File: src/rtl/rob_commit.sv
// rtl/rob_commit.sv - circular reorder buffer: tag allocation, CDB capture, in-order retirement to the register file.
// Optional macro ROB_CDB_BYPASS_EN lets a CDB result for the head entry retire on the same edge it arrives.
module rob_commit #(
  parameter int ROB_DEPTH = 16,
  parameter int TAG_W     = 4,
  parameter int NAME_W    = 5,
  parameter int DATA_W    = 32
) (
  input  logic              clk,
  input  logic              rst,
  input  logic              flush,
  input  logic              alloc_valid,
  input  logic [NAME_W-1:0] alloc_dest,
  output logic              alloc_ready,
  output logic [TAG_W-1:0]  alloc_tag,
  input  logic              cdb_valid,
  input  logic [TAG_W-1:0]  cdb_tag,
  input  logic [DATA_W-1:0] cdb_data,
  output logic              commit_en,
  output logic [NAME_W-1:0] commit_name,
  output logic [DATA_W-1:0] commit_data,
  output logic [TAG_W-1:0]  commit_tag,
  output logic              rob_empty
);

  localparam logic [TAG_W:0] FULL_COUNT = (TAG_W+1)'(ROB_DEPTH);

  logic [ROB_DEPTH-1:0] valid_q;
  logic [ROB_DEPTH-1:0] ready_q;
  logic [NAME_W-1:0]    dest_q [ROB_DEPTH];
  logic [DATA_W-1:0]    data_q [ROB_DEPTH];
  logic [TAG_W-1:0]     head;
  logic [TAG_W-1:0]     tail;
  logic [TAG_W:0]       count;

  logic              do_alloc;
  logic              cdb_write;
  logic              head_hit;
  logic              bypass;
  logic              do_commit;
  logic [DATA_W-1:0] head_data;

  // Full is judged on the pre-edge count, so a same-edge commit never frees a slot early.
  assign alloc_ready = (count != FULL_COUNT) && !flush;
  assign alloc_tag   = tail;
  assign rob_empty   = (count == '0);

  assign do_alloc  = alloc_valid && alloc_ready;
  assign cdb_write = cdb_valid && valid_q[cdb_tag] && !flush;
  assign head_hit  = valid_q[head] && ready_q[head];

`ifdef ROB_CDB_BYPASS_EN
  assign bypass = valid_q[head] && !ready_q[head] && cdb_valid && (cdb_tag == head);
`else
  assign bypass = 1'b0;
`endif

  assign do_commit = (head_hit || bypass) && !flush;
  assign head_data = bypass ? cdb_data : data_q[head];

  always_ff @(posedge clk) begin
    if (rst || flush) begin
      valid_q   <= '0;
      ready_q   <= '0;
      head      <= '0;
      tail      <= '0;
      count     <= '0;
      commit_en <= 1'b0;
      if (rst) begin
        commit_name <= '0;
        commit_data <= '0;
        commit_tag  <= '0;
      end
    end else begin
      if (do_alloc) begin
        valid_q[tail] <= 1'b1;
        ready_q[tail] <= 1'b0;
        tail          <= tail + 1'b1;
      end
      if (cdb_write) begin
        ready_q[cdb_tag] <= 1'b1;
      end
      commit_en <= 1'b0;
      if (do_commit) begin
        valid_q[head] <= 1'b0;
        head          <= head + 1'b1;
        // x0 frees its slot but never reaches the register file.
        commit_en     <= (dest_q[head] != '0);
        commit_name   <= dest_q[head];
        commit_data   <= head_data;
        commit_tag    <= head;
      end
      if (do_alloc && !do_commit) begin
        count <= count + 1'b1;
      end else if (!do_alloc && do_commit) begin
        count <= count - 1'b1;
      end
    end
  end

  // Payload needs no reset: valid/ready gate every use of it.
  always_ff @(posedge clk) begin
    if (do_alloc) begin
      dest_q[tail] <= alloc_dest;
    end
    if (cdb_write) begin
      data_q[cdb_tag] <= cdb_data;
    end
  end

endmodule

File: config.mk
export PLATFORM = asap7
export DESIGN_NAME = rob_commit
export DESIGN_NICKNAME = d
export VERILOG_FILES = /design/src/rtl/rob_commit.sv
export SDC_FILE = /design/constraint.sdc
export NUM_CORES = 1
export LEC_CHECK = 0
export ABC_CLOCK_PERIOD_IN_PS = 383
export CORE_MARGIN = 1
export CORE_UTILIZATION = 55
export CORNER = BC
export DETAILED_ROUTE_END_ITERATION = 7
export DONT_BUFFER_PORTS = 1
export HOLD_SLACK_MARGIN = 8.0
export PLACE_DENSITY = 0.71
export SETUP_SLACK_MARGIN = 30.0
export SKIP_LAST_GASP = 1
export SLEW_MARGIN = 20
export SYNTH_ARGS = -nofsm -noshare
export SYNTH_HDL_FRONTEND = slang
export SYNTH_SLANG_ARGS = --single-unit
File: constraint.sdc
# times in ps, capacitances in fF
create_clock -name clk -period 383 [get_ports clk]
set_input_delay 38.3 -clock clk [delete_from_list [all_inputs] [get_ports clk]]
set_output_delay 38.3 -clock clk [all_outputs]
set_load 5 [all_outputs]
File: asap7_excerpts/config.mk
# From asap7/config.mk (excerpt)
# The design's config.mk overrides what is set with ?=.
export DONT_USE_CELLS          = *x1p*_ASAP7* *xp*_ASAP7*
export DONT_USE_CELLS          += SDF* ICG*
export IO_PLACER_H             ?= M4
export IO_PLACER_V             ?= M5
export PLACE_DENSITY ?= 0.60
export MIN_ROUTING_LAYER       ?= M2
export MIN_CLK_ROUTING_LAYER   ?= M4
export MAX_ROUTING_LAYER       ?= M7
File: asap7_excerpts/tech.lef
# From asap7/lef/asap7_tech_1x_201209.lef (excerpt)
LAYER M2
  TYPE ROUTING ;
  DIRECTION HORIZONTAL ;
  WIDTH 0.018 ;
  PITCH 0.045 0.036 ;
END M2
LAYER M3
  TYPE ROUTING ;
  DIRECTION VERTICAL ;
  PITCH 0.036 ;
  WIDTH 0.018 ;
END M3
LAYER M4
  TYPE ROUTING ;
  DIRECTION HORIZONTAL ;
  PITCH 0.048 ;
  WIDTH 0.024 ;
END M4
LAYER M5
  TYPE ROUTING ;
  DIRECTION VERTICAL ;
  PITCH 0.048 ;
  WIDTH 0.024 ;
END M5
LAYER M6
  TYPE ROUTING ;
  DIRECTION HORIZONTAL ;
  PITCH 0.064 ;
  WIDTH 0.032 ;
END M6
LAYER M7
  TYPE ROUTING ;
  DIRECTION VERTICAL ;
  PITCH 0.064 ;
  WIDTH 0.032 ;
  TYPE ROUTING ;
  DIRECTION VERTICAL ;
END M7
# From asap7/lef/asap7sc7p5t_28_R_1x_220121a.lef (excerpt)
SITE asap7sc7p5t
  CLASS CORE ;
  SIZE 0.054 BY 0.270 ;
END asap7sc7p5t
File: asap7_excerpts/setRC.tcl
# From asap7/setRC.tcl (excerpt)
# kohm/um and fF/um, for estimates until the routed wires are extracted.
set_layer_rc -layer M2 -resistance 4.62311E-02 -capacitance 1.84542E-01
set_layer_rc -layer M3 -resistance 3.63251E-02 -capacitance 1.53955E-01
set_layer_rc -layer M4 -resistance 2.03083E-02 -capacitance 1.89434E-01
set_layer_rc -layer M5 -resistance 1.93005E-02 -capacitance 1.71593E-01
set_layer_rc -layer M6 -resistance 1.18619E-02 -capacitance 1.76146E-01
set_layer_rc -layer M7 -resistance 1.25311E-02 -capacitance 1.47030E-01
set_wire_rc -signal -resistance 3.23151E-02 -capacitance 1.73323E-01
set_wire_rc -clock -resistance 5.13971E-02 -capacitance 1.44549E-01
File: asap7_excerpts/cells.lib
/* An excerpt, not the whole library; the values are those that the flow read. Cells: for some kinds
   of gate, the type with the most instances after synthesis. Some cells of the worst setup path
   after synthesis are included. Delay tables are given for some arcs of that path, cut to the rows
   and columns near its slews and loads. Where several tables fit an arc's edges, the slowest sets
   its delay; tables that set no delay on this path are left out. The other tables are samples, cut
   to their first index points. Units and nominal conditions, the same in each file, are given once.
   Everything else is left out. */
/* asap7/lib/NLDM/asap7sc7p5t_AO_RVT_FF_nldm_211120.lib.gz */
library (asap7sc7p5t_AO_RVT_FF_nldm_211120) {
  delay_model : table_lookup;
  capacitive_load_unit (1,ff);
  leakage_power_unit : "1pW";
  time_unit : "1ps";
  voltage_unit : "1V";
  nom_temperature : 0;
  nom_voltage : 0.77;
  operating_conditions (PVT_0P77V_0C) {
    process : 1;
    temperature : 0;
    voltage : 0.77;
  }
  power_lut_template (power_template_7x7_x1) {
    variable_1 : input_transition_time;
    variable_2 : total_output_net_capacitance;
  }
  cell (AO21x1_ASAP7_75t_R) {
    area : 0.08748;
    leakage_power () {
      value : 82.0151;
    }
    pin (Y) {
      direction : output;
      function : "(A1 * A2) + (B)";
      max_capacitance : 46.08;
      internal_power () {
        related_pin : "B";
        when : "(!A1 * !A2)";
        rise_power (power_template_7x7_x1) {
          index_1 ("5, 10, 20");
          index_2 ("0.72, 1.44");
          values ( \
            "0.124563, 0.130423", \
            "0.118582, 0.123404", \
            "0.11508, 0.119451" \
          );
        }
      }
    }
    pin (A1) {
      direction : input;
      capacitance : 0.620008;
    }
    pin (A2) {
      direction : input;
      capacitance : 0.634173;
    }
    pin (B) {
      direction : input;
      capacitance : 0.634463;
    }
  }
}
/* asap7/lib/NLDM/asap7sc7p5t_INVBUF_RVT_FF_nldm_220122.lib.gz */
library (asap7sc7p5t_INVBUF_RVT_FF_nldm_211120) {
  lu_table_template (delay_template_7x7_x1) {
    variable_1 : input_net_transition;
    variable_2 : total_output_net_capacitance;
  }
  cell (BUFx3_ASAP7_75t_R) {
    area : 0.08748;
    pin (Y) {
      direction : output;
      function : "A";
      max_capacitance : 92.16;
      timing () {
        related_pin : "A";
        timing_sense : positive_unate;
        timing_type : combinational;
        cell_rise (delay_template_7x7_x1) {
          index_1 ("20, 40, 80");
          index_2 ("5.76, 11.52, 23.04");
          values ( \
            "20.3944, 25.6585, 35.9459", \
            "24.0605, 29.4169, 39.6587", \
            "28.8689, 34.2457, 44.549" \
          );
        }
      }
    }
    pin (A) {
      direction : input;
      capacitance : 0.693513;
    }
  }
  cell (INVx1_ASAP7_75t_R) {
    area : 0.04374;
    pin (Y) {
      direction : output;
      function : "!A";
      max_capacitance : 46.08;
      timing () {
        related_pin : "A";
        timing_sense : negative_unate;
        timing_type : combinational;
        cell_fall (delay_template_7x7_x1) {
          index_1 ("10, 20, 40");
          index_2 ("2.88, 5.76, 11.52");
          values ( \
            "11.3697, 17.9746, 31.2557", \
            "14.3589, 21.2492, 34.4354", \
            "18.6943, 27.2499, 40.9069" \
          );
        }
      }
    }
    pin (A) {
      direction : input;
      capacitance : 0.683716;
    }
  }
}
/* asap7/lib/NLDM/asap7sc7p5t_SIMPLE_RVT_FF_nldm_211120.lib.gz */
library (asap7sc7p5t_SIMPLE_RVT_FF_nldm_250407) {
  lu_table_template (delay_template_7x7) {
    variable_1 : input_net_transition;
    variable_2 : total_output_net_capacitance;
  }
  cell (AND5x1_ASAP7_75t_R) {
    area : 0.11664;
    pin (Y) {
      direction : output;
      function : "(A * B * C * D * E)";
      max_capacitance : 368.64;
      timing () {
        related_pin : "C";
        timing_sense : positive_unate;
        timing_type : combinational;
        cell_rise (delay_template_7x7) {
          index_1 ("5, 10, 20");
          index_2 ("5.76, 11.52");
          values ( \
            "42.0192, 57.9313", \
            "42.8791, 58.7997", \
            "44.4403, 60.3535" \
          );
        }
      }
    }
    pin (A) {
      direction : input;
      capacitance : 0.565781;
    }
    pin (B) {
      direction : input;
      capacitance : 0.521039;
    }
    pin (C) {
      direction : input;
      capacitance : 0.519626;
    }
    pin (D) {
      direction : input;
      capacitance : 0.519304;
    }
    pin (E) {
      direction : input;
      capacitance : 0.560405;
    }
  }
  cell (FAx1_ASAP7_75t_R) {
    area : 0.20412;
    pin (CON) {
      direction : output;
      function : "(!A * !B) + (!A * !CI) + (!B * !CI)";
      max_capacitance : 46.08;
      timing () {
        related_pin : "CI";
        timing_sense : negative_unate;
        timing_type : combinational;
        when : "(!A * B)";
        cell_rise (delay_template_7x7) {
          index_1 ("5, 10");
          index_2 ("1.44, 2.88");
          values ( \
            "17.357, 24.9282", \
            "18.8075, 26.4331" \
          );
        }
      }
    }
    pin (SN) {
      direction : output;
      function : "(A * B * !CI) + (A * !B * CI) + (!A * B * CI) + (!A * !B * !CI)";
      max_capacitance : 46.08;
    }
    pin (A) {
      direction : input;
      capacitance : 2.04328;
    }
    pin (B) {
      direction : input;
      capacitance : 2.24198;
    }
    pin (CI) {
      direction : input;
      capacitance : 1.65129;
    }
  }
  cell (NAND2x1_ASAP7_75t_R) {
    area : 0.08748;
    cell_leakage_power : 73.0228;
    leakage_power () {
      value : 73.0228;
    }
    pin (Y) {
      direction : output;
      function : "(!A) + (!B)";
      max_capacitance : 46.08;
    }
    pin (A) {
      direction : input;
      capacitance : 1.07898;
    }
    pin (B) {
      direction : input;
      capacitance : 1.08055;
    }
  }
  cell (NOR2x1_ASAP7_75t_R) {
    area : 0.08748;
    cell_leakage_power : 45.8729;
    leakage_power () {
      value : 45.8729;
    }
    pin (Y) {
      direction : output;
      function : "(!A * !B)";
      max_capacitance : 46.08;
    }
    pin (A) {
      direction : input;
      capacitance : 1.08944;
    }
    pin (B) {
      direction : input;
      capacitance : 1.10419;
    }
  }
}
/* asap7/lib/NLDM/asap7sc7p5t_SEQ_RVT_FF_nldm_220123.lib */
library (asap7sc7p5t_SEQ_RVT_FF_nldm_220123) {
  lu_table_template (delay_template_7x7) {
    variable_1 : input_net_transition;
    variable_2 : total_output_net_capacitance;
  }
  power_lut_template (passive_power_template_7x1) {
    variable_1 : input_transition_time;
  }
  cell (DFFHQNx1_ASAP7_75t_R) {
    area : 0.2916;
    leakage_power () {
      value : 150.698;
    }
    pin (QN) {
      direction : output;
      function : "IQN";
      max_capacitance : 46.08;
      timing () {
        related_pin : "CLK";
        timing_sense : non_unate;
        timing_type : rising_edge;
        cell_fall (delay_template_7x7) {
          index_1 ("5, 10");
          index_2 ("0.72, 1.44");
          values ( \
            "32.221, 35.789", \
            "33.746, 37.3171" \
          );
        }
      }
    }
    pin (CLK) {
      direction : input;
      capacitance : 0.52201;
      internal_power () {
        when : "(!D * !QN)";
        fall_power (passive_power_template_7x1) {
          index_1 ("5, 10");
          values ( \
            "0.729938, 0.724046" \
          );
        }
      }
    }
    pin (D) {
      direction : input;
      capacitance : 0.62135;
    }
    ff (IQN,IQNN) {
      clocked_on : "CLK";
      next_state : "!D";
    }
  }
}
Yosys cells after proc, flatten, opt, wreduce, memory -nomap -nowiden --
Memory sizes are Yosys's and may differ from the RTL's. A register that Yosys moved wholly into a read port is not among the register bits. Cells that the tools add are included.
Cells by class: $add $sub $neg 4, eq/ne operators 2, order comparisons 6, bitwise gates (word level) 7, reduce and logical (&&, ||, !) cells 21, mux-type cells 37
Operator list (number):
- $mux W16 | 6
- $mux W32 | 3
- $and A16 B16 Y16 | 2
- $not A16 Y16 | 2
- $or A16 B16 Y16 | 2
- $mux W4 | 7
- $mux W5 | 5
- $lt A4 B5 Y1 const B | 3
- $bmux W1 S4 | 3
- $demux W1 S4 | 3
- $ge A4 B1 Y1 const B | 3
- $logic_and A1 B1 Y1 | 11
- $mux W1 | 10
- $add A4 B1 Y4 const B | 2
- $add A5 B1 Y5 const B | 1
- $logic_not A5 Y1 | 1
- $ne A5 B5 Y1 const B | 1
- $reduce_bool A5 Y1 | 1
- $sub A5 B1 Y5 const B | 1
- $reduce_bool A2 Y1 | 2
- $logic_not A1 Y1 | 3
- $ne A2 B2 Y1 const B | 1
- $reduce_and A2 Y1 | 1
- $reduce_or A2 Y1 | 1
- 2 further kinds | 2
Storage, ports and cells: memories kept 2, flip-flop bits (word level) 87, RAM bits 592
Memories:
- data_q | words 16, bits a word 32, rd ports 1, clocked after memory_dff 1, wr ports 1, line 31 | logic [DATA_W-1:0] data_q [ROB_DEPTH];
- dest_q | words 16, bits a word 5, rd ports 1, clocked after memory_dff 1, wr ports 1, line 30 | logic [NAME_W-1:0] dest_q [ROB_DEPTH];

Logic depth before layout (Yosys ltp) --
word-level depth 10, gate-level depth with buffers 12

Worst setup path after synthesis --
No wires, ideal clock.
path kind register to register, from register head[0], to register count[3], arrival 292.2 ps, setup slack 75.7 ps, data required time 367.9 ps, stages on the path, launching flop included 13, cell sequence DFFHQNx1 -> BUFx2 -> INVx1 -> BUFx3 -> OR3x1 -> AND5x1 -> OR3x1 -> INVx1 -> MAJx2 -> FAx1 -> AND3x1 -> AO22x1 -> AO21x1
On the way: cells in the longest elaborated chain, start to end 7, elaborated cells on any way between the ends 11
Ends and longest elaborated chain:
- start, declared | line 32 | logic [TAG_W-1:0] head;
- start signal, assigned | line 86 | head <= head + 1'b1;
- $bmux W1 S4 | line 50 | assign head_hit = valid_q[head] && ready_q[head];
- $mux W1 (implied by the code) | line 50
- $logic_and A1 B1 Y1 (*) | line 50
- $logic_and A1 B1 Y1 (*) | line 58 | assign do_commit = (head_hit || bypass) && !flush;
- $logic_not A1 Y1 | line 93 | if (do_alloc && !do_commit) begin
- $logic_and A1 B1 Y1 | line 93
- $mux W5 / $reduce_bool A2 Y1 (equally long branches)
- end signal, assigned | line 94 | count <= count + 1'b1;
- end signal, assigned | line 96 | count <= count - 1'b1;
- end, declared | line 34 | logic [TAG_W:0] count;
Every way passes the cells marked *; elsewhere a longest branch is shown, timed or not. The select of a mux whose other input is x is not followed. A chain may end at the register's enable or synchronous reset.

Final worst setup path --
from register head[1], to register count[3]
Same word-level chain as after synthesis.

The excerpt's cells in the synthesized netlist --
Instances and area:
- DFFHQNx1 | number 683, area of all instances 199.163 um2
- AO21x1 | number 478, area of all instances 41.815 um2
- NAND2x1 | number 476, area of all instances 41.640 um2
- NOR2x1 | number 426, area of all instances 37.266 um2
- INVx1 | number 348, area of all instances 15.222 um2
- BUFx3 | number 29, area of all instances 2.537 um2
- AND5x1 | number 8, area of all instances 0.933 um2
- FAx1 | number 1, area of all instances 0.204 um2
- types not in the excerpt (23) | number 1245, area of all instances 121.204 um2
- total | number 3694, area of all instances 459.984 um2

Cell delays on the worst setup path before layout --
No wires, ideal clock.
Start of the path: path kind register to register, launch clock arrival 0.0 ps
Arcs:
- DFFHQNx1 | pins CLK->QN, edge in and out rise->fall, input transition 0.0 ps, load 0.58 fF, cell delay 30.0 ps
- BUFx2 | pins A->Y, edge in and out fall->fall, input transition 12.0 ps, load 8.29 fF, cell delay 24.7 ps
- INVx1 | pins A->Y, edge in and out fall->rise, input transition 23.4 ps, load 6.43 fF, cell delay 26.6 ps
- BUFx3 | pins A->Y, edge in and out rise->rise, input transition 41.6 ps, load 6.29 fF, cell delay 24.7 ps
- OR3x1 | pins A->Y, edge in and out rise->rise, input transition 16.5 ps, load 1.04 fF, cell delay 13.6 ps
- AND5x1 | pins C->Y, edge in and out rise->rise, input transition 8.8 ps, load 1.83 fF, cell delay 31.8 ps
- OR3x1 | pins A->Y, edge in and out rise->rise, input transition 18.7 ps, load 4.36 fF, cell delay 23.0 ps
- INVx1 | pins A->Y, edge in and out rise->fall, input transition 28.3 ps, load 3.32 fF, cell delay 17.3 ps
- MAJx2 | pins C->Y, edge in and out fall->fall, input transition 22.1 ps, load 1.65 fF, cell delay 24.1 ps
- FAx1 | pins CI->CON, edge in and out fall->rise, input transition 9.7 ps, load 1.85 fF, cell delay 20.9 ps
- AND3x1 | pins B->Y, edge in and out rise->rise, input transition 38.8 ps, load 1.37 fF, cell delay 24.5 ps
- AO22x1 | pins A2->Y, edge in and out rise->rise, input transition 13.6 ps, load 0.62 fF, cell delay 18.1 ps
- AO21x1 | pins A1->Y, edge in and out rise->rise, input transition 9.4 ps, load 0.62 fF, cell delay 12.8 ps
At the end point: arrival 292.2 ps, data required time 367.9 ps, setup slack 75.7 ps

==> impl_metrics.yaml <==
run_status:
  status: "completed"
critical_path:
  rr_startpoint: "head[1]$_SDFFE_PP0P_"
  cp_common_cell: "OR3x1"
  cp_slowest_cell: "AND5x2"
  crit_chain: "BUFx6f, NAND2x1, OA211x2, OR3x1, AND5x2, OR3x1, INVx1, MAJx2, FAx1, AND3x1, AOI221x1, BUFx2, AO21x1"
  cp_top_family: "simple AND/OR/NAND/NOR gates"
  critPathKind: "register to register"
  cp-start-kind: "register"
  critPathMaxStageDelay_ps: 41
  startpoint: "head[1]$_SDFFE_PP0P_"
  arrival_ps: 417
  cp_max_fo: 40
  end_kind: "register"
  crit_required_ps: 452
  crit_buf_inv: 3
routing:
  vias_per_cell: 8.06
  first_pass_iters: 4
  wirelength_um: 10500
  ant_nets: 0
  drc: 0
  drt-initial-drc-count: 803
  post_drt_wl_per_cell_um: 2.65
  vias: 31890
layout:
  insertedDiodeCount: 0
  drive_gt1_share_pct: 26.5
  num-fill-cells: 4068
  finish.utilization_pct: 58.2
  areaGrowthSynthToFinish_pct: 4.62
  multiInputGateArea_um2: 222
  register_area_um2: 199
  nets: 3714
sta:
  worst_slack_ps: 35.1
  finalHoldViolations: 0
  fin_worst_skew_ps: 8.18
  max_slew_margin_pct: 39.3
  worstMarginPinSlew_ps: 194
  grt_setup_unrepaired: "false"
  fin_crit_sh_pct: 90.8
  finalSetupViolations: 0
  max_freq_ghz: 2.87
  fin_setup_tns_ps: 0
  drv_slew: 0
  fin_crit_ps: 348
  timing.hold.ws_ps: 12.5
floorplanning:
  rows: 106
  die_x_um: 30.9
  initial_core_util_pct: 55.6
  ios: 94
  die-area_um2: 956
  core_area_um2: 827
  die-height_um: 30.9
power:
  p_total_mw: 5.56
  p_leak_nw: 338
  power.switching_mw: 1.28
  p_per_area_mw_per_mm2: 11500
  p_seq_share_pct: 54.8
  combPwrFrac_pct: 8.9
  pwr-share-clk_pct: 36.2
  intPower_mw: 4.28
  swShare_pct: 23.0
  ir_drop_mv: 4.41
logic_synthesis:
  synth.net_count: 3741
  synth_comb_area_leader: "compound AO/OA/AOI/OAI gates"
  yosys-top-cells-area: "DFFHQNx1 43%, OA211x2 9.2%, AO21x1 9.1%, NAND2x1 9.1%, NOR2x1 8.1%"
  yosysWarnings: 1
  synth_top_flop_cell: "DFFHQNx1"
  yosysTopAreaCell: "DFFHQNx1"
  synth_common_cells: "683 x DFFHQNx1, 478 x AO21x1, 476 x NAND2x1"
  synth-simple-area-share_pct: 24.0
  yosysSeqAreaShare_pct: 43.3
  synth.most_common_cell: "DFFHQNx1"
  syn_area_um2: 460
  synthCells: 3694
  synth_adder_area_share_pct: 0.0729
  yosysTopAreaCellShare_pct: 43.3
  synthXorXnorAreaFrac_pct: 0.0349
  synth-seq-cells: 683
  synth-compound-area-share_pct: 24.1
  avgSynthCellArea_um2: 0.125
  synthArstFlopShare_pct: 0
  yosysUniqueCellTypes: 31
placed_design:
  gp_congestion: 0.583
  hpwl_um: 6420
  port_buffers: 0
  dpl_worst_slack_ps: 44.8
clocking:
  clkLatencyLatePin_ps: 74
  numCtsBuffers: 36
  cts_tree: "built"
  clock_sinks: 683
  path_clk_slew_ps: 16
  cts_buffer_depth: 3
  cts_root_buf: "BUFx8"
  htreeDepth: 2
  cts_setup_buffers: 0
global_routing:
  grt_max_degree: 116
  grt-ovfl-total: 0
  grt_first_pass_wirelength_um: 15700
  first_global_vias: 28238
  grtUsageTotal_pct: 12.8
min_path:
  hold_path.class: "primary input to register"
  min_from: "alloc_dest[3]"
run:
  maxCapViolCount: 0
-- kinds of logic after synthesis --
| kind of cell | count (synthesis) |
|---|---|
| fa+ha+maj | 2 |
| buf+inv | 671 |
| simple gates | 1244 |
| compound gates | 1093 |
| flops | 683 |
| xor+xnor | 1 |
-- cell type report --
cell class | count | area share [%]
Clock buffer | 56 | 2.98
Sequential cell | 683 | 41.4
Timing Repair Buffer | 256 | 4.49
Clock inverter | 7 | 0.194
Multi-Input combinational cell | 2340 | 46.1
Tap cell | 266 | 1.61
Inverter | 350 | 3.19
-- final timing paths --
check / to / slack, ps / depth (start not counted)
max: count[3]$_SDFFE_PP0P_ / 35 / 13
min reg2reg: data_q[12][11]$_DFFE_PP_ / 45 / 2
min: dest_q[11][3]$_DFFE_PP_ / 13 / 3
max reg2reg: count[3]$_SDFFE_PP0P_ / 35 / 13
-- metrics by stage --
stage	instances	area, µm²
2_1_floorplan	3694	460
3_3_place_gp	3717	453
3_5_place_dp	3717	453
4_1_cts	3958	481
5_1_grt	3958	481
6_report	3958	481
-- placed cells by master, fill, tap and decap left out, drive strengths merged --
cell     netlist  routed
NOR3           9       9
AND3          60      60
OA211        362     362
OR2           43      43
AND2          31      31
OR3          165     165
CKINVDC        0       1
OR5            5       5
AOI211         1       1
AND5           8       8
FA             1       1
BUF          321     312
OR4           15      15
AO221          1       1
AO21         478     478
AND4           6       6
OA21         205     205
AOI221         1       1
NOR2         426     426
MAJ            1       1
AOI21          7       7
AO22           1       1
OAI21         37      37
INV          350     356
DFFHQN       683     683
XNOR2          1       1
NAND2        476     476
-- worst reg2reg max path: stages, from the launching register on --
cell and delay, ps:
DFFHQNx1 39, BUFx6f 26, NAND2x1 25, OA211x2 24, OR3x1 16, AND5x2 41, OR3x1 29, INVx1 19
MAJx2 25, FAx1 23, AND3x1 26, AOI221x1 14, BUFx2 21, AO21x1 15
-- power by group through the flow --
| stage | clock [mW] | sequential [mW] | combinational (mW) |
|---|---|---|---|
| floorplan | 0 | 3.13 | 0.412 |
| global placement | 0 | 3.14 | 0.401 |
| finish | 2.01 | 3.05 | 0.496 |
| detailed placement | 0 | 3.14 | 0.407 |
| global route | 2.09 | 3.05 | 0.520 |
| CTS | 2.02 | 3.05 | 0.493 |
-- sequential cells by signal, indices dropped and copies added, names as in the netlist, named ones only --
| name | count |
|---|---|
| data_q | 512 |
| dest_q | 80 |
| commit_data | 32 |
| ready_q | 16 |
| valid_q | 16 |
| commit_name | 5 |
| count | 5 |
| alloc_tag | 4 |
| commit_tag | 4 |
| head | 4 |
| commit_en | 1 |
-- layer usage --
| layer | global-route usage, % | wire [µm] |
|---|---|---|
| M5 | 1.94 | 220 |
| M6 | 0 | 0 |
| M7 | 0 | 0 |
| M3 | 25.4 | 4920 |
| M2 | 30.9 | 3970 |
| M4 | 4.13 | 1380 |
-- timing repair --
| action | in CTS | in global routing |
|---|---|---|
| endpoints found under the setup margin | 0 | 1 |
| gates resized for setup | 0 | 2 |
| hold buffers | 178 | 0 |
| hold endpoints to repair | 608 | 0 |
(Power assumes the default switching activity.)
